## src/rtl/counter_pkg.sv

```systemverilog
// Shared types for the programmable counter: FSM states, terminal modes and
// the decode of the raw 2-bit mode input.
package counter_pkg;

    typedef enum logic [1:0] {
        IDLE = 2'd0,
        RUN  = 2'd1,
        DONE = 2'd2
    } state_t;

    typedef enum logic [1:0] {
        WRAP    = 2'd0,
        SAT     = 2'd1,
        ONESHOT = 2'd2
    } mode_t;

    localparam logic [1:0] MODE_WRAP = 2'b00;
    localparam logic [1:0] MODE_SAT  = 2'b01;

    // The reserved encoding 11 folds into ONESHOT so the mode register never
    // holds an undefined value.
    function automatic mode_t decode_mode(input logic [1:0] m);
        case (m)
            MODE_WRAP: decode_mode = WRAP;
            MODE_SAT:  decode_mode = SAT;
            default:   decode_mode = ONESHOT;
        endcase
    endfunction

endpackage

```

## src/rtl/prog_counter_next.sv

```systemverilog
// Combinational next-count logic: one step in the configured direction with
// wrap / saturate / one-shot handling of the bound, computed in N+1 bits.
module prog_counter_next
    import counter_pkg::*;
#(
    parameter int N      = 8,
    parameter int STEP_W = 4
) (
    input  logic [N-1:0]      count_i,
    input  logic [STEP_W-1:0] step_i,
    input  logic [N-1:0]      limit_i,
    input  logic              up_i,
    input  logic [1:0]        mode_i,
    output logic [N-1:0]      next_o,
    output logic              wrap_o,
    output logic              term_o
);

    localparam logic [N:0] ONE = {{N{1'b0}}, 1'b1};

    mode_t      mode;
    logic [N:0] cnt_x;
    logic [N:0] stp_x;
    logic [N:0] lim_x;
    logic [N:0] bound;
    logic [N:0] sum;
    logic [N:0] alt;
    logic [N:0] res;

    assign mode  = mode_t'(mode_i);
    assign cnt_x = {1'b0, count_i};
    assign stp_x = {{(N + 1 - STEP_W){1'b0}}, step_i};
    assign lim_x = {1'b0, limit_i};
    assign bound = up_i ? lim_x : '0;

    always_comb begin
        sum    = cnt_x + stp_x;
        alt    = '0;
        res    = cnt_x;
        wrap_o = 1'b0;
        if (up_i) begin
            if (sum > lim_x) begin
                if (mode == WRAP) begin
                    alt    = sum - lim_x - ONE;
                    res    = (alt > lim_x) ? '0 : alt;
                    wrap_o = 1'b1;
                end else begin
                    res = lim_x;
                end
            end else begin
                res = sum;
            end
        end else begin
            if (cnt_x < stp_x) begin
                if (mode == WRAP) begin
                    // Modular N+1-bit result; anything past the bound clamps to it.
                    alt    = cnt_x + lim_x + ONE - stp_x;
                    res    = (alt > lim_x) ? lim_x : alt;
                    wrap_o = 1'b1;
                end else begin
                    res = '0;
                end
            end else begin
                res = cnt_x - stp_x;
            end
        end
    end

    // SAT only flags the first arrival at the bound; ONESHOT flags any arrival.
    always_comb begin
        case (mode)
            SAT:     term_o = (res == bound) && (cnt_x != bound);
            ONESHOT: term_o = (res == bound);
            default: term_o = 1'b0;
        endcase
    end

    assign next_o = res[N-1:0];

endmodule

```

## src/rtl/prog_counter.sv

```systemverilog
// Programmable counter with limit, step and wrap/saturate/one-shot modes,
// controlled through a start/abort command pair and a busy/done handshake.
module prog_counter
    import counter_pkg::*;
#(
    parameter int N      = 8,
    parameter int STEP_W = 4
) (
    input  logic              clk,
    input  logic              rst,
    input  logic              start,
    input  logic              abort,
    input  logic              en,
    input  logic              up_down,
    input  logic [1:0]        mode,
    input  logic [STEP_W-1:0] step,
    input  logic [N-1:0]      limit,
    input  logic [N-1:0]      data_in,
    output logic [N-1:0]      data_out,
    output logic              busy,
    output logic              done,
    output logic              wrap,
    output logic              end_count,
    output logic              at_limit,
    output logic [1:0]        state_o
);

    state_t            state_q, state_d;
    logic [N-1:0]      count_q, count_d;
    logic [N-1:0]      limit_q;
    logic [STEP_W-1:0] step_q;
    logic              up_q;
    mode_t             mode_q;
    logic              busy_q, busy_d;
    logic              done_q, done_d;
    logic              wrap_q, wrap_d;

    logic [N-1:0]      nxt;
    logic              nxt_wrap;
    logic              nxt_term;
    logic              run_step;

    prog_counter_next #(.N(N), .STEP_W(STEP_W)) u_next (
        .count_i (count_q),
        .step_i  (step_q),
        .limit_i (limit_q),
        .up_i    (up_q),
        .mode_i  (mode_q),
        .next_o  (nxt),
        .wrap_o  (nxt_wrap),
        .term_o  (nxt_term)
    );

    // A counting edge happens only when no command overrides it.
    assign run_step = (state_q == RUN) && en && !abort && !start;

    always_ff @(posedge clk or posedge rst) begin
        if (rst) state_q <= IDLE;
        else     state_q <= state_d;
    end

    always_comb begin
        state_d = state_q;
        if (abort) begin
            state_d = IDLE;
        end else if (start) begin
            state_d = RUN;
        end else begin
            case (state_q)
                RUN:     if (run_step && nxt_term && mode_q == ONESHOT) state_d = DONE;
                DONE:    state_d = IDLE;
                default: state_d = state_q;
            endcase
        end
    end

    always_comb begin
        count_d = count_q;
        if (abort)         count_d = count_q;
        else if (start)    count_d = (data_in > limit) ? limit : data_in;
        else if (run_step) count_d = nxt;
        busy_d = (state_d == RUN);
        done_d = run_step && nxt_term;
        wrap_d = run_step && nxt_wrap;
    end

    always_ff @(posedge clk or posedge rst) begin
        if (rst) begin
            count_q <= '0;
            busy_q  <= 1'b0;
            done_q  <= 1'b0;
            wrap_q  <= 1'b0;
            limit_q <= '0;
            step_q  <= '0;
            up_q    <= 1'b0;
            mode_q  <= WRAP;
        end else begin
            count_q <= count_d;
            busy_q  <= busy_d;
            done_q  <= done_d;
            wrap_q  <= wrap_d;
            if (start && !abort) begin
                limit_q <= limit;
                step_q  <= step;
                up_q    <= up_down;
                mode_q  <= decode_mode(mode);
            end
        end
    end

    assign data_out  = count_q;
    assign busy      = busy_q;
    assign done      = done_q;
    assign wrap      = wrap_q;
    assign end_count = (count_q == '0);
    assign at_limit  = (count_q == limit_q);
    assign state_o   = state_q;

endmodule

```

## config.mk

```make
export PLATFORM = ihp-sg13g2
export DESIGN_NAME = prog_counter
export DESIGN_NICKNAME = d
export VERILOG_FILES = /design/src/rtl/counter_pkg.sv /design/src/rtl/prog_counter_next.sv /design/src/rtl/prog_counter.sv
export SDC_FILE = /design/constraint.sdc
export NUM_CORES = 1
export LEC_CHECK = 0
export BUFFER_PORTS_ARGS = -buffer_cell sg13g2_buf_4
export CORE_MARGIN = 20
export CORE_UTILIZATION = 34
export CTS_CLUSTER_SIZE = 8
export DETAILED_ROUTE_END_ITERATION = 7
export GPL_ROUTABILITY_DRIVEN = 0
export PLACE_DENSITY_LB_ADDON = 0.15
export SLEW_MARGIN = 25
export SYNTH_ARGS = -nofsm -noshare
export SYNTH_HDL_FRONTEND = slang
export SYNTH_SLANG_ARGS = --single-unit
```

## constraint.sdc

```tcl
create_clock -name clk -period 3.23 [get_ports clk]
set_input_delay 0.1615 -clock clk [delete_from_list [all_inputs] [get_ports clk]]
set_output_delay 0.1615 -clock clk [all_outputs]
set_load 0.005 [all_outputs]
```

* Yosys cells after proc, flatten, opt, wreduce, memory -nomap -nowiden
Cells that the tools add are included.
** Cells by class
- Add/sub/neg operators :: 7
- Order comparisons :: 5
- Equal/unequal tests :: 9
- Muxes and demuxes :: 21
- Bitwise operators :: 1
- Reductions and logical operators :: 15
** Operators by type and width (number)
- 9-bit 2-to-1 mux :: 7
- 8-bit 2-to-1 mux :: 4
- 9-bit by 8-bit greater-than comparator with 1-bit output :: 3
- 8-bit by 4-bit adder with 9-bit output :: 1
- 8-bit by 8-bit adder with 9-bit output :: 1
- 9-bit by 1-bit adder with 9-bit output, second input constant :: 1
- 9-bit equality test :: 1
- 8-bit by 9-bit inequality test with 1-bit output :: 1
- 8-bit by 4-bit subtractor with 9-bit output :: 1
- 9-bit by 1-bit subtractor with 9-bit output, second input constant :: 1
- 9-bit by 4-bit subtractor with 9-bit output :: 1
- 9-bit by 8-bit subtractor with 9-bit output :: 1
- 2-bit by 1-bit equality test with 1-bit output, second input constant :: 4
- 8-bit equality test :: 1
- 8-bit greater-than comparator :: 1
- 1-bit logical AND :: 8
- 8-bit zero test :: 1
- 8-bit by 4-bit < comparator with 1-bit output :: 1
- 2-bit one-hot mux with 2 select lines :: 2
- 2-bit 2-to-1 mux :: 3
- 2-bit equality test, second input constant :: 2
- 2-bit zero test :: 2
- 1-bit 2-to-1 mux :: 4
- 1-bit zero test :: 2
- 4 further kinds :: 4
** Storage, ports and cells
- Flip-flop bits (word level) :: 28
- Bits of input ports :: 28
- Output and inout port bits :: 15
- Word-level logic and storage cells :: 67

* Depth between registers and ports, before layout
Gate-level depths: netlist of run 1.
- Depth after elaboration :: 18
- Gate-level depth with buffers :: 21

* By module
From an unflattened synthesis of run 1, not the netlist that was laid out.
** Second synthesis, totals
- Cells, all modules :: 731
- Area, all modules :: 8850.1 um2
** Modules (own cells, without submodules)
- prog_counter_next :: instances 1, cells each 559, area an instance 5961.6 um2
- prog_counter :: instances 1, cells each 172, area an instance 2888.4 um2

* Worst setup path after synthesis of run 1
Ideal clock, no wire load.
- Path type :: reg2reg
- From :: register count_q[1], in the netlist data_out[1]
- To :: register state_q[0], in the netlist state_o[0]
- Library setup time :: 0.119 ns
- Data arrival time :: 2.682 ns
- Required time :: 3.111 ns
- Path slack :: 0.429 ns
- Stages on the path, launching flop included :: 19
- Path buffers :: 3
- Period minus slack after synthesis :: 2.801 ns
- Cell sequence :: dfrbpq_1 > buf_8 > xnor2_1 > and2_1 > a221oi_1 > buf_4 > o21ai_1 > a21o_1 > a21oi_2 > o21ai_1 > mux2_1 > a221oi_1 > buf_2 > a21oi_2 > a221oi_1 > a21oi_1 > nor4_2 > nand4_1 > a21o_1
** Between the ends
- Longest elaborated chain between the ends :: 17
** RTL lines
- from (decl) :: RTL line prog_counter.sv:29 : logic [N-1:0] count_q, count_d;
- from (signal assigned) :: RTL line prog_counter.sv:98 : count_q <= count_d;
- 8-bit by 8-bit adder with 9-bit output / 8-bit by 4-bit adder with 9-bit output (equally long branches) :: RTL line prog_counter_next.sv:57, prog_counter_next.sv:37
- 9-bit by 1-bit adder with 9-bit output / 9-bit by 8-bit subtractor with 9-bit output (equally long branches) :: RTL line prog_counter_next.sv:57, prog_counter_next.sv:44
- 9-bit by 4-bit subtractor with 9-bit output / 9-bit by 1-bit subtractor with 9-bit output (equally long branches) :: RTL line prog_counter_next.sv:57, prog_counter_next.sv:44
- 9-bit by 8-bit greater-than comparator with 1-bit output (on tied branches) :: RTL line prog_counter_next.sv:58, prog_counter_next.sv:45
- 9-bit 2-to-1 mux (on tied branches) :: RTL line prog_counter_next.sv:58, prog_counter_next.sv:45
- 9-bit 2-to-1 mux (on tied branches) :: RTL line prog_counter_next.sv:55, prog_counter_next.sv:43
- 9-bit 2-to-1 mux (on tied branches) :: RTL line prog_counter_next.sv:54, prog_counter_next.sv:42
- 9-bit 2-to-1 mux :: RTL line prog_counter_next.sv:41 : if (up_i) begin
- 9-bit equality test :: RTL line prog_counter_next.sv:72, prog_counter_next.sv:73
- 1-bit logical AND :: RTL line prog_counter_next.sv:72 : SAT: term_o = (res == bound) && (cnt_x != bound);
- 1-bit one-hot mux with 2 select lines (*) :: RTL line prog_counter_next.sv:71 : case (mode)
- 1-bit logical AND (*) (2 in a row) :: RTL line prog_counter.sv:70 : RUN: if (run_step && nxt_term && mode_q == ONESHOT) state_d = DONE;
- 2-bit 2-to-1 mux (*) :: RTL line prog_counter.sv:70
- 2-bit one-hot mux with 2 select lines (*) :: RTL line prog_counter.sv:69 : case (state_q)
- 2-bit 2-to-1 mux (*) :: RTL line prog_counter.sv:66 : end else if (start) begin
- 2-bit 2-to-1 mux (*) :: RTL line prog_counter.sv:64 : if (abort) begin
- net state_d[0] :: RTL line prog_counter.sv:28 : state_t state_q, state_d;
- to (signal assigned) :: RTL line prog_counter.sv:59 : else state_q <= state_d;
- to (decl) :: RTL line prog_counter.sv:28
Mark *: on every way through the listed nets, which the timed path passes. The rest lies on a longest branch.
A chain may end at the register's enable or synchronous reset.

* Worst setup path in the final report of run 1
- From :: register step_q[2]
- To :: register state_q[0], in the netlist state_o[0]
** Between the ends
- Longest elaborated chain between the ends :: 17
** RTL lines
- from (decl) :: RTL line prog_counter.sv:31 : logic [STEP_W-1:0] step_q;
- from (signal assigned) :: RTL line prog_counter.sv:104 : step_q <= step;
- 8-bit by 4-bit adder with 9-bit output :: RTL line prog_counter_next.sv:37 : sum = cnt_x + stp_x;
- 9-bit by 8-bit subtractor with 9-bit output :: RTL line prog_counter_next.sv:44 : alt = sum - lim_x - ONE;
- 9-bit by 1-bit subtractor with 9-bit output :: RTL line prog_counter_next.sv:44
- 9-bit by 8-bit greater-than comparator with 1-bit output :: RTL line prog_counter_next.sv:45 : res = (alt > lim_x) ? '0 : alt;
- 9-bit 2-to-1 mux :: RTL line prog_counter_next.sv:45
- 9-bit 2-to-1 mux :: RTL line prog_counter_next.sv:43 : if (mode == WRAP) begin
- 9-bit 2-to-1 mux :: RTL line prog_counter_next.sv:42 : if (sum > lim_x) begin
- 9-bit 2-to-1 mux (*) :: RTL line prog_counter_next.sv:41
- 9-bit equality test (*) :: RTL line prog_counter_next.sv:72, prog_counter_next.sv:73
- 1-bit logical AND :: RTL line prog_counter_next.sv:72
- 1-bit one-hot mux with 2 select lines (*) :: RTL line prog_counter_next.sv:71
- 1-bit logical AND (*) (2 in a row) :: RTL line prog_counter.sv:70
- 2-bit 2-to-1 mux (*) :: RTL line prog_counter.sv:70
- 2-bit one-hot mux with 2 select lines (*) :: RTL line prog_counter.sv:69
- 2-bit 2-to-1 mux (*) :: RTL line prog_counter.sv:66
- 2-bit 2-to-1 mux (*) :: RTL line prog_counter.sv:64
- net state_d[0] :: RTL line prog_counter.sv:28
Marks and branches as above.

==> results of run 1 <==
==> worst paths after layout <==
check / from / to / slack, ns / depth (start not counted)
min in group asynchronous: rst / step_q[1]$_DFFE_PP0P_ / 0.46 / 3
hold / removal: start / wrap$_DFF_PP0_ / 0.17 / 2
setup / recovery: step_q[2]$_DFFE_PP0P_ / state_o[0]$_DFF_PP0_ / 0.02 / 20
setup reg to reg: step_q[2]$_DFFE_PP0P_ / state_o[0]$_DFF_PP0_ / 0.02 / 20
max in group asynchronous: rst / state_o[1]$_DFF_PP0_ / 2.25 / 5
hold reg to reg: state_o[0]$_DFF_PP0_ / state_o[1]$_DFF_PP0_ / 0.33 / 2
==> synthesized netlist by cell type (all sizes together) <==
cell type	count	area share
nand2b	22	0.022
inv	33	0.020
and4	3	0.0047
a21oi	71	0.073
nand3b	8	0.011
and2	30	0.030
or3	7	0.0097
buf	81	0.076
nand2	87	0.069
a221oi	45	0.071
nor3	31	0.034
mux2	18	0.036
nor2	84	0.067
nor2b	15	0.015
and3	9	0.012
or2	14	0.014
dfrbpq	28	0.15
xnor2	28	0.044
a21o	18	0.025
or4	10	0.016
xor2	9	0.014
o21ai	103	0.10
nor4	20	0.026
nand3	17	0.017
nand4	18	0.021
a22oi	19	0.022
==> stage by stage <==
stage | instances | util
2_1_floorplan | 828 | -
3_3_place_gp | 913 | 0.3849
3_5_place_dp | 913 | 0.3849
4_1_cts | 926 | 0.3920
5_1_grt | 963 | 0.4073
6_report | 963 | 0.4073
==> what timing repair did <==
| action | in CTS | in global routing |
|---|---|---|
| setup endpoints to repair | 3 | 11 |
| pin swaps | 6 | 36 |
| setup buffers | 8 | 38 |
| resized for setup | 1 | 33 |
==> worst register-to-register path, stage by stage (launching register included) <==
cell	delay, ns
sg13g2_dfrbpq_1	0.30
sg13g2_xnor2_1	0.19
sg13g2_inv_1	0.15
sg13g2_xnor2_1	0.20
sg13g2_buf_1	0.19
sg13g2_nor2_1	0.09
sg13g2_mux2_1	0.13
sg13g2_a221oi_1	0.16
sg13g2_buf_2	0.12
sg13g2_nand4_1	0.13
sg13g2_and4_1	0.12
sg13g2_a221oi_1	0.11
sg13g2_buf_2	0.15
sg13g2_buf_2	0.12
sg13g2_a221oi_1	0.11
sg13g2_o21ai_1	0.14
sg13g2_a22oi_1	0.11
sg13g2_nor4_2	0.20
sg13g2_nand4_1	0.14
sg13g2_buf_2	0.12
sg13g2_a21o_1	0.11
==> state kept, by name, summed over array words and instances (netlist names) <==
name and cells:
up_q 1, limit_q 8, data_out 8, busy 1, state_o 2, mode_q 2, step_q 4, done 1
wrap 1
==> kinds of logic after synthesis <==
group / after synthesis / synth area share
flip-flops: 28 / 0.1492
multiplexers: 18 / 0.03551
AO/OA/AOI/OAI: 256 / 0.2929
buffers and inverters: 114 / 0.09588
XOR/XNOR: 37 / 0.05840
AND/OR/NAND/NOR: 375 / 0.3681
==> layout make-up <==
class	count	area share
multi-input cells	686	0.6604
repair buffers	211	0.1818
flip-flops and latches	28	0.1297
inverters	33	0.01692
clock buffers	5	0.01111
==> layer usage <==
metal,wire [um],share of wire,GRT usage,vias up
Metal2,13640,0.46,0.2241,3239
Metal5,113,0.0038,0,-
Metal3,13330,0.45,0.1454,408
Metal4,2371,0.081,0.001162,24
Metal1,-,-,-,3249
==> power breakdown <==
| group | switching [W] | internal [W] |
|---|---|---|
| sequential | 0.0000602 | 0.000535 |
| clock | 0.0000781 | 0.000114 |
| combinational | 0.00158 | 0.00104 |
==> run summary, run 1 <==
=====================================================================================
Post-Synthesis Cells                                                              828
Sequential share of the synthesized area                                       0.1492
Number of core rows                                                                42
Max-slew violation count                                                            0
Worst endpoint required time                                                  3.26 ns
Class of the worst hold path                                                   in2reg
Highest-count cells in the layout ignoring fill and taps                 137 x sg13g2_buf_1, 103 x sg13g2_o21ai_1, 84 x sg13g2_nand2_1
Relative max-transition margin                                                 0.8355
Final-layout worst hold slack                                               0.1718 ns
Total overflow reported by the global router                                        0
Clock buffers created by TritonCTS                                                  5
Combined area of all synthesized cells                                       9197 um2
Leak pwr                                                                     989.2 nW
Clock tree from TritonCTS                                                       built
DRT iter0 DRCs                                                                    623
Tapcell Cnt                                                                         0
Synthesized area per cell                                                   11.11 um2
Per-cell routed wire length                                                  30.58 um
Largest net degree at the start of global routing                                   9
Total setup violations reported at the end of the flow                              0
Accumulated negative setup slack                                                 0 ns
Cell area after placement                                                   10030 um2
Layout area overhead                                                           15.43%
Arr. time, crit path                                                          3.24 ns
Count of synthesis-stage warnings from yosys                                        1
Number of max-cap violations                                                        0
Layout net count                                                                  993
Total power density per cell area                                        321.6 nW/um2
Number of antenna violations at the first check in global routing                   0
Std-Cell Core Area                                                          26060 um2
Clock-pin slew of the registers on the worst-case setup and hold paths        0.03 ns
Cell repeated most along the worst path                                  sg13g2_buf_2
Maximum fanout count along the critical path                                        7
Skew-Pair Late Insertion Delay                                                0.15 ns
Sort of element at the end of the critical path                              register
Peak Freq                                                                   311.1 MHz
Final min period                                                             3.214 ns
Transition time of the tightest slew-check pin                              0.4126 ns
Area taken by flip-flops and latches                                         1377 um2
Global routing usage summed across all routing layers                         0.09045
Iteration count of the initial detailed-routing pass                                5
Final WS setup                                                             0.01605 ns
Effective utilization at floorplan                                             0.3529
Number of buffers inserted by hold repair at cts                                    0
Total Die Area                                                              41810 um2
Antenna-violating nets left                                                         0
Clock sink count                                                                   28
Slowest cell on the critical path                                        sg13g2_dfrbpq_1
CP Class                                                                      reg2reg
Antenna diode instance count                                                        0
Number of port buffers                                                             42
Number of filler cells placed in the layout                                      1791
Dpl ws                                                                    -0.05966 ns
Most common library cell in the layout ignoring fill and taps            sg13g2_buf_1
Wire length reported by the detailed router                                  29450 um
Maximum buffer depth of the clock tree                                              2
Fin area                                                                    10620 um2
Kind of cell adding the most delay to the critical path                  buffers and inverters
Footprint of the multi-input gates                                           7011 um2
H-tree depth                                                                        2
Share of post-route cells with drive strength above 1                          0.1142
Post-route clock skew                                                     0.001255 ns
Final routed DRC violation total                                                    0
Number of synthesized register bits                                                28
Peak supply drop                                                             5.225 mV
Detailed-placement wirelength estimate                                       24290 um
Master cell of the clock root buffer                                     sg13g2_buf_8
Pwr Total                                                                  0.003414 W
Delay of the slowest cell on the worst path                                   0.30 ns
Cells along the critical path                                            xnor2_1 > inv_1 > xnor2_1 > buf_1 > nor2_1 > mux2_1 > a221oi_1 > buf_2 > nand4_1 > and4_1 > a221oi_1 > buf_2 > buf_2 > a221oi_1 > o21ai_1 > a22oi_1 > nor4_2 > nand4_1 > buf_2 > a21o_1
Top-Level Pins                                                                     43
Routed vias                                                                      6920
Bufs and invs on worst path                                                         6
Nets in the synthesized netlist                                                   856
Wire length of the first global-routing pass                                 44070 um
Type of origin of the critical path                                          register
Vias per Instance                                                               7.186
Cell variety after synth                                                           35
Final Hold Vio Count                                                                0
Max-fanout violation count                                                          0
DIE HEIGHT                                                                   204.5 um
X dimension of the die                                                       204.5 um
Number of global-route vias before repair                                        6445
Outcome                                                                     completed
Final worst path period share                                                  0.9950
=====================================================================================
Power figures use the tool's default switching activity.
==> inputs of run 2 (changes only) <==
- BUFFER_PORTS_ARGS: -buffer_cell sg13g2_buf_4 -> -buffer_cell sg13g2_buf_2
- SLEW_MARGIN: 25 -> 5
==> run summary, run 2 (synthesis gave the netlist of run 1 again) <==
=====================================================================================
Peak Freq                                                                   319.0 MHz   +2.5%
Max-slew violation count                                                            0   unchanged
DIE HEIGHT                                                                   204.5 um   unchanged
Total Die Area                                                              41810 um2   unchanged
Number of buffers inserted by hold repair at cts                                    0   unchanged
Kind of cell adding the most delay to the critical path                  compound AO/OA/AOI/OAI gates
Cell repeated most along the worst path                                  sg13g2_buf_2
Slowest cell on the critical path                                        sg13g2_dfrbpq_2
Top-Level Pins                                                                     43   unchanged
Number of filler cells placed in the layout                                      1781   -0.56%
Wire length reported by the detailed router                                  29300 um   -0.50%
Maximum buffer depth of the clock tree                                              2   unchanged
H-tree depth                                                                        2   unchanged
Bufs and invs on worst path                                                         8   +2
Maximum fanout count along the critical path                                        6   -1
Skew-Pair Late Insertion Delay                                                0.15 ns   about the same
Clock sink count                                                                   28   unchanged
Final min period                                                             3.135 ns   -0.07926 ns
Antenna-violating nets left                                                         0   unchanged
Routed length on Metal3                                                      13150 um   -1.3%
Largest net degree at the start of global routing                                   9   unchanged
Transition time of the tightest slew-check pin                              0.4367 ns   +0.02410 ns
Outcome                                                                     completed
Total setup violations reported at the end of the flow                              0   unchanged
Arr. time, crit path                                                          3.16 ns   -0.08 ns
Iteration count of the initial detailed-routing pass                                5   unchanged
Most common library cell in the layout ignoring fill and taps            sg13g2_buf_1
Master cell of the clock root buffer                                     sg13g2_buf_8
Wire length of the first global-routing pass                                 44250 um   +0.41%
Area taken by flip-flops and latches                                         1377 um2   unchanged
RSZ-0062 raised after global routing                                             true
Accumulated negative setup slack                                                 0 ns   unchanged
Comb pwr share                                                                  0.765   -0.004
Type of origin of the critical path                                          register
Cells along the critical path                                            xnor2_1 > buf_1 > and2_2 > a221oi_1 > buf_2 > o21ai_1 > buf_2 > a221oi_1 > buf_2 > buf_1 > nand2b_2 > or3_1 > and4_1 > a221oi_1 > buf_2 > buf_2 > a221oi_1 > nor2b_1 > a221oi_1 > and2_1 > nand4_1 > buf_2 > a21o_1
Layout net count                                                                  992   -0.10%
Effective utilization at floorplan                                             0.3529   unchanged
Clock buffers created by TritonCTS                                                  5   unchanged
Per-cell routed wire length                                                  30.46 um   -0.39%
Routed vias                                                                      6888   -0.46%
Cell area after placement                                                    9700 um2   -3.3%
Relative max-transition margin                                                 0.8259   -0.009611
Number of port buffers                                                             42   unchanged
Number of antenna violations at the first check in global routing                   0   unchanged
Sequential share of power                                                       0.177   +0.003
Tapcell Cnt                                                                         0   unchanged
Global routing usage summed across all routing layers                         0.09080   +0.0003476
Clock-pin slew of the registers on the worst-case setup and hold paths        0.03 ns   about the same
Pint                                                                       0.001663 W   -1.7%
Number of core rows                                                                42   unchanged
Max-fanout violation count                                                          0   unchanged
Number of global-route vias before repair                                        6436   -0.14%
Uppermost layer routed                                                         Metal5
Highest-count cells in the layout ignoring fill and taps                 139 x sg13g2_buf_1, 103 x sg13g2_o21ai_1, 85 x sg13g2_nand2_1
Final worst path period share                                                  0.9705   -0.02454
Final routed DRC violation total                                                    0   unchanged
Number of max-cap violations                                                        0   unchanged
Sort of element at the end of the critical path                              register
Worst endpoint required time                                                  3.26 ns   about the same
Antenna diode instance count                                                        0   unchanged
X dimension of the die                                                       204.5 um   unchanged
Amount of wire on Metal4 after detailed routing                               2875 um   +21%
Total overflow reported by the global router                                        0   unchanged
Detailed-placement wirelength estimate                                       24090 um   -0.84%
Fin area                                                                    10350 um2   -2.5%
Peak supply drop                                                             4.031 mV   -23%
DRT iter0 DRCs                                                                    773   +24%
Share of post-route cells with drive strength above 1                          0.1081   -0.006118
CP Class                                                                      reg2reg
Final Hold Vio Count                                                                0   unchanged
Class of the worst hold path                                                   in2reg
Sw Pwr                                                                     0.001727 W   +0.30%
Clk network pwr share                                                           0.058   about the same
Clock tree from TritonCTS                                                       built
Std-Cell Core Area                                                          26060 um2   unchanged
Post-route clock skew                                                     0.002877 ns   +0.001622 ns
Switching share of power                                                       0.5093   +0.004925
Total power density per cell area                                        327.5 nW/um2   +1.8%
Leak pwr                                                                      1004 nW   +1.5%
Layout area overhead                                                           12.59%
Vias per Instance                                                               7.160   -0.36%
Routed length on Metal2                                                      13160 um   -3.5%
Delay of the slowest cell on the worst path                                   0.21 ns   -0.09 ns
Footprint of the multi-input gates                                           6996 um2   -0.21%
=====================================================================================
[run 2: timing repair]
item,CTS,global route
pin swaps,7,33
gates resized for setup,2,21
endpoints found under the hold margin,0,0
endpoints found under the setup margin,4,11
setup buffers,12,48
[run 2: metrics by stage]
| step | instances | hold WS, ns | utilization | total power (W) | setup slack [ns] |
|---|---|---|---|---|---|
| 6_report | 962 | 0.1789 | 0.3973 | 0.003391 | 0.09531 |
| 5_1_grt | 962 | 0.1831 | 0.3973 | 0.003617 | -0.08624 |
| 4_1_cts | 915 | 0.1721 | 0.3807 | 0.003149 | 0.02375 |
| 3_5_place_dp | 898 | 0.3244 | 0.3722 | 0.002911 | -0.1828 |
| 3_3_place_gp | 898 | 0.3092 | 0.3722 | 0.002900 | -0.05944 |
| 2_1_floorplan | 828 | 0.2571 | - | 0.002276 | 0.4291 |
[run 2: tightest hold or removal path, cell delays in order]
cell and delay, ns:
sg13g2_buf_2 0.06, sg13g2_nand2_1 0.04, sg13g2_o21ai_1 0.04
[run 2: cell type report]
class / count / share of cell area
Sequential cell: 28 / 0.1330
Clock buffer: 5 / 0.01139
Timing Repair Buffer: 210 / 0.1626
Inverter: 33 / 0.01735
Multi-Input combinational cell: 686 / 0.6757
[run 2: power groups by stage]
stage	registers (W)	logic [W]	clock network, W
floorplan	0.000553	0.00172	0
global placement	0.000604	0.00230	0
detailed placement	0.000602	0.00231	0
CTS	0.000599	0.00235	0.000197
global route	0.000608	0.00280	0.000209
finish	0.000601	0.00259	0.000195
[run 2: worst paths after layout]
kind / cells after the start / end / from / slack, ns
max: 23 / state_o[0]$_DFF_PP0_ / data_out[1]$_DFFE_PP0P_ / 0.1
min in group asynchronous: 2 / step_q[2]$_DFFE_PP0P_ / rst / 0.38
min reg2reg: 2 / state_o[1]$_DFF_PP0_ / state_o[0]$_DFF_PP0_ / 0.32
max reg2reg: 23 / state_o[0]$_DFF_PP0_ / data_out[1]$_DFFE_PP0P_ / 0.1
min: 3 / up_q$_DFFE_PP0P_ / up_down / 0.18
max in group asynchronous: 4 / data_out[7]$_DFFE_PP0P_ / rst / 2.29
[run 2: layer usage]
metal | track usage | vias to the layer above
Metal5 | 0 | -
Metal1 | - | 3244
Metal3 | 0.1449 | 438
Metal2 | 0.2194 | 3192
Metal4 | 0.008029 | 14
==> inputs of run 3 (changes only) <==
- CORE_UTILIZATION: 34 -> 40
- CTS_CLUSTER_DIAMETER: default -> 60
==> run summary, run 3 (synthesis gave the netlist of run 1 again) <==
=====================================================================================
Post-route clock skew                                                     0.001139 ns   -0.001738 ns
Total setup violations reported at the end of the flow                              3   +3
Routed vias                                                                      6889   +0.015%
Antenna diode instance count                                                        0   unchanged
Leak pwr                                                                     778.1 nW   -23%
Detailed-placement wirelength estimate                                       23310 um   -3.2%
Final Hold Vio Count                                                                0   unchanged
Endpoint of the most critical register-to-register path                  state_o[0]$_DFF_PP0_
Clock buffers created by TritonCTS                                                  5   unchanged
Number of port buffers                                                             42   unchanged
Max-fanout violation count                                                          0   unchanged
Std-Cell Core Area                                                          22290 um2   -14%
Routed length on Metal2                                                      12950 um   -1.6%
Peak supply drop                                                             6.093 mV   +51%
Number of max-cap violations                                                        0   unchanged
Type of origin of the critical path                                          register
Number of cells on the worst hold path                                              3   unchanged
Cell repeated most along the worst path                                  sg13g2_buf_1
Maximum buffer depth of the clock tree                                              2   unchanged
Top-Level Pins                                                                     43   unchanged
Iteration count of the initial detailed-routing pass                                5   unchanged
Hold Crit Start                                                               step[3]
DRT iter0 DRCs                                                                    626   -19%
Worst path depth                                                                   26   +13%
Wire length reported by the detailed router                                  28490 um   -2.8%
Startpoint of the lowest-slack register-to-register path                 step_q[1]$_DFFE_PP0P_
Per-cell routed wire length                                                  29.65 um   -2.7%
Most common library cell in the layout ignoring fill and taps            sg13g2_buf_1
Antenna-violating nets left                                                         0   unchanged
Relative max-transition margin                                                 0.8391   +0.01323
Largest net degree at the start of global routing                                   9   unchanged
X dimension of the die                                                       191.6 um   -6.3%
Maximum fanout count along the critical path                                        8   +2
Peak Freq                                                                   305.5 MHz   -4.2%
Total Die Area                                                              36720 um2   -12%
Number of buffers inserted by hold repair at cts                                    0   unchanged
Outcome                                                                  finished, violations left
Tapcell Cnt                                                                         0   unchanged
Failing checks                                                           setup timing
Transition time of the tightest slew-check pin                              0.4035 ns   -0.03317 ns
Routed length on Metal3                                                      12710 um   -3.4%
Max-slew violation count                                                            0   unchanged
H-tree depth                                                                        2   unchanged
Share of post-route cells with drive strength above 1                          0.1093   +0.001153
Number of core rows                                                                39   -7.1%
Worst endpoint required time                                                  3.26 ns   about the same
Fin area                                                                    10390 um2   +0.37%
Vias per Instance                                                               7.169   +0.12%
Number of filler cells placed in the layout                                      1437   -19%
DIE HEIGHT                                                                   191.6 um   -6.3%
Sort of element at the end of the critical path                              register
Bufs and invs on worst path                                                        13   +5
Capture endpoint of the worst hold path                                  step_q[3]$_DFFE_PP0P_
Clock-pin slew of the registers on the worst-case setup and hold paths        0.03 ns   about the same
Global routing usage summed across all routing layers                         0.09879   +0.007987
Uppermost layer routed                                                         Metal5
Wire length of the first global-routing pass                                 41750 um   -5.6%
Total power density per cell area                                        324.5 nW/um2   -0.93%
Layout area overhead                                                           13.00%
Final routed DRC violation total                                                    0   unchanged
Final WS setup                                                            -0.04354 ns   -0.1389 ns
Clock sink count                                                                   28   unchanged
Number of antenna violations at the first check in global routing                   0   unchanged
Layout net count                                                                  991   -0.10%
Highest-count cells in the layout ignoring fill and taps                 141 x sg13g2_buf_1, 103 x sg13g2_o21ai_1, 84 x sg13g2_nand2_1
Clock tree from TritonCTS                                                       built
Arr. time, crit path                                                          3.30 ns   +0.14 ns
Slowest cell on the critical path                                        sg13g2_dfrbpq_2
Final worst path period share                                                   1.013   +0.04299
Reg2reg path depth                                                                 26   +13%
Delay of the slowest cell on the worst path                                   0.22 ns   about the same
Kind of cell adding the most delay to the critical path                  buffers and inverters
CP Class                                                                      reg2reg
Register-to-Register Setup Slack                                             -0.04 ns   -0.14 ns
Class of the worst hold path                                                   in2reg
Total overflow reported by the global router                                        0   unchanged
Number of global-route vias before repair                                        6180   -4.0%
Effective utilization at floorplan                                             0.4126   +0.05972
Master cell of the clock root buffer                                     sg13g2_buf_8
Dpl ws                                                                     -0.1177 ns   +0.06503 ns
Amount of wire on Metal4 after detailed routing                               2819 um   -1.9%
Final min period                                                             3.274 ns   +0.1389 ns
Cell area after placement                                                    9634 um2   -0.67%
Skew-Pair Late Insertion Delay                                                0.15 ns   about the same
=====================================================================================
[run 3: changes by cell type in the layout (fill, tap and decap cells not counted), moves of 2 or more]
cell | before | now
sg13g2_buf_2 | 67 | 63
sg13g2_a21oi_1 | 64 | 60
sg13g2_a21oi_2 | 7 | 11
sg13g2_buf_1 | 139 | 141
sg13g2_buf_8 | 6 | 8
[run 3: repair_timing]
action                                  in CTS  in global routing
pin swaps                                    2                 44
setup buffers                                3                 60
resized for setup                            3                 28
endpoints found under the setup margin       3                 12
[run 3: layer usage]
layer | GRT usage | vias to the layer above
Metal5 | 0 | -
Metal4 | 0.005882 | 10
Metal3 | 0.1579 | 465
Metal2 | 0.2414 | 3175
Metal1 | - | 3239
[run 3: report_power, final]
part	internal (W)	switching [W]
clock	0.000114	0.0000787
sequential	0.000536	0.0000664
combinational	0.00101	0.00157
[run 3: worst max path at each step]
stage                            start  slack (ns)                   end
6_report         step_q[1]$_DFFE_PP0P_       -0.04  state_o[0]$_DFF_PP0_
5_1_grt        data_out[0]$_DFFE_PP0P_       -0.19  state_o[0]$_DFF_PP0_
4_1_cts        data_out[0]$_DFFE_PP0P_       0.003  state_o[0]$_DFF_PP0_
3_5_place_dp   data_out[0]$_DFFE_PP0P_       -0.12  state_o[0]$_DFF_PP0_
3_3_place_gp   data_out[0]$_DFFE_PP0P_       -0.12  state_o[0]$_DFF_PP0_
2_1_floorplan  data_out[1]$_DFFE_PP0P_        0.43  state_o[0]$_DFF_PP0_
[run 3: worst min-delay path, cell delays in order]
cell	delay [ns]
sg13g2_buf_2	0.06
sg13g2_nand2_1	0.03
sg13g2_o21ai_1	0.04
[run 3: area by class of cell]
class                   count  area, um2  share of cell area
multi-input cells         686       7024              0.6758
repair buffers            209       1695              0.1631
flip-flops and latches     28       1377              0.1325
inverters                  33      179.6             0.01728
clock buffers               5      117.9             0.01135
[run 3: per-stage QoR]
step | hold slack, ns | power [W] | cells | util | TNS [ns]
after floorplan | 0.2571 | 0.002276 | 828 | - | 0
after global placement | 0.3086 | 0.002830 | 893 | 0.4322 | -0.2909
after detailed placement | 0.3284 | 0.002849 | 893 | 0.4322 | -0.2948
after CTS | 0.1716 | 0.003066 | 901 | 0.4396 | 0
after global routing | 0.1872 | 0.003595 | 961 | 0.4663 | -0.5623
final | 0.1756 | 0.003372 | 961 | 0.4663 | -0.08278
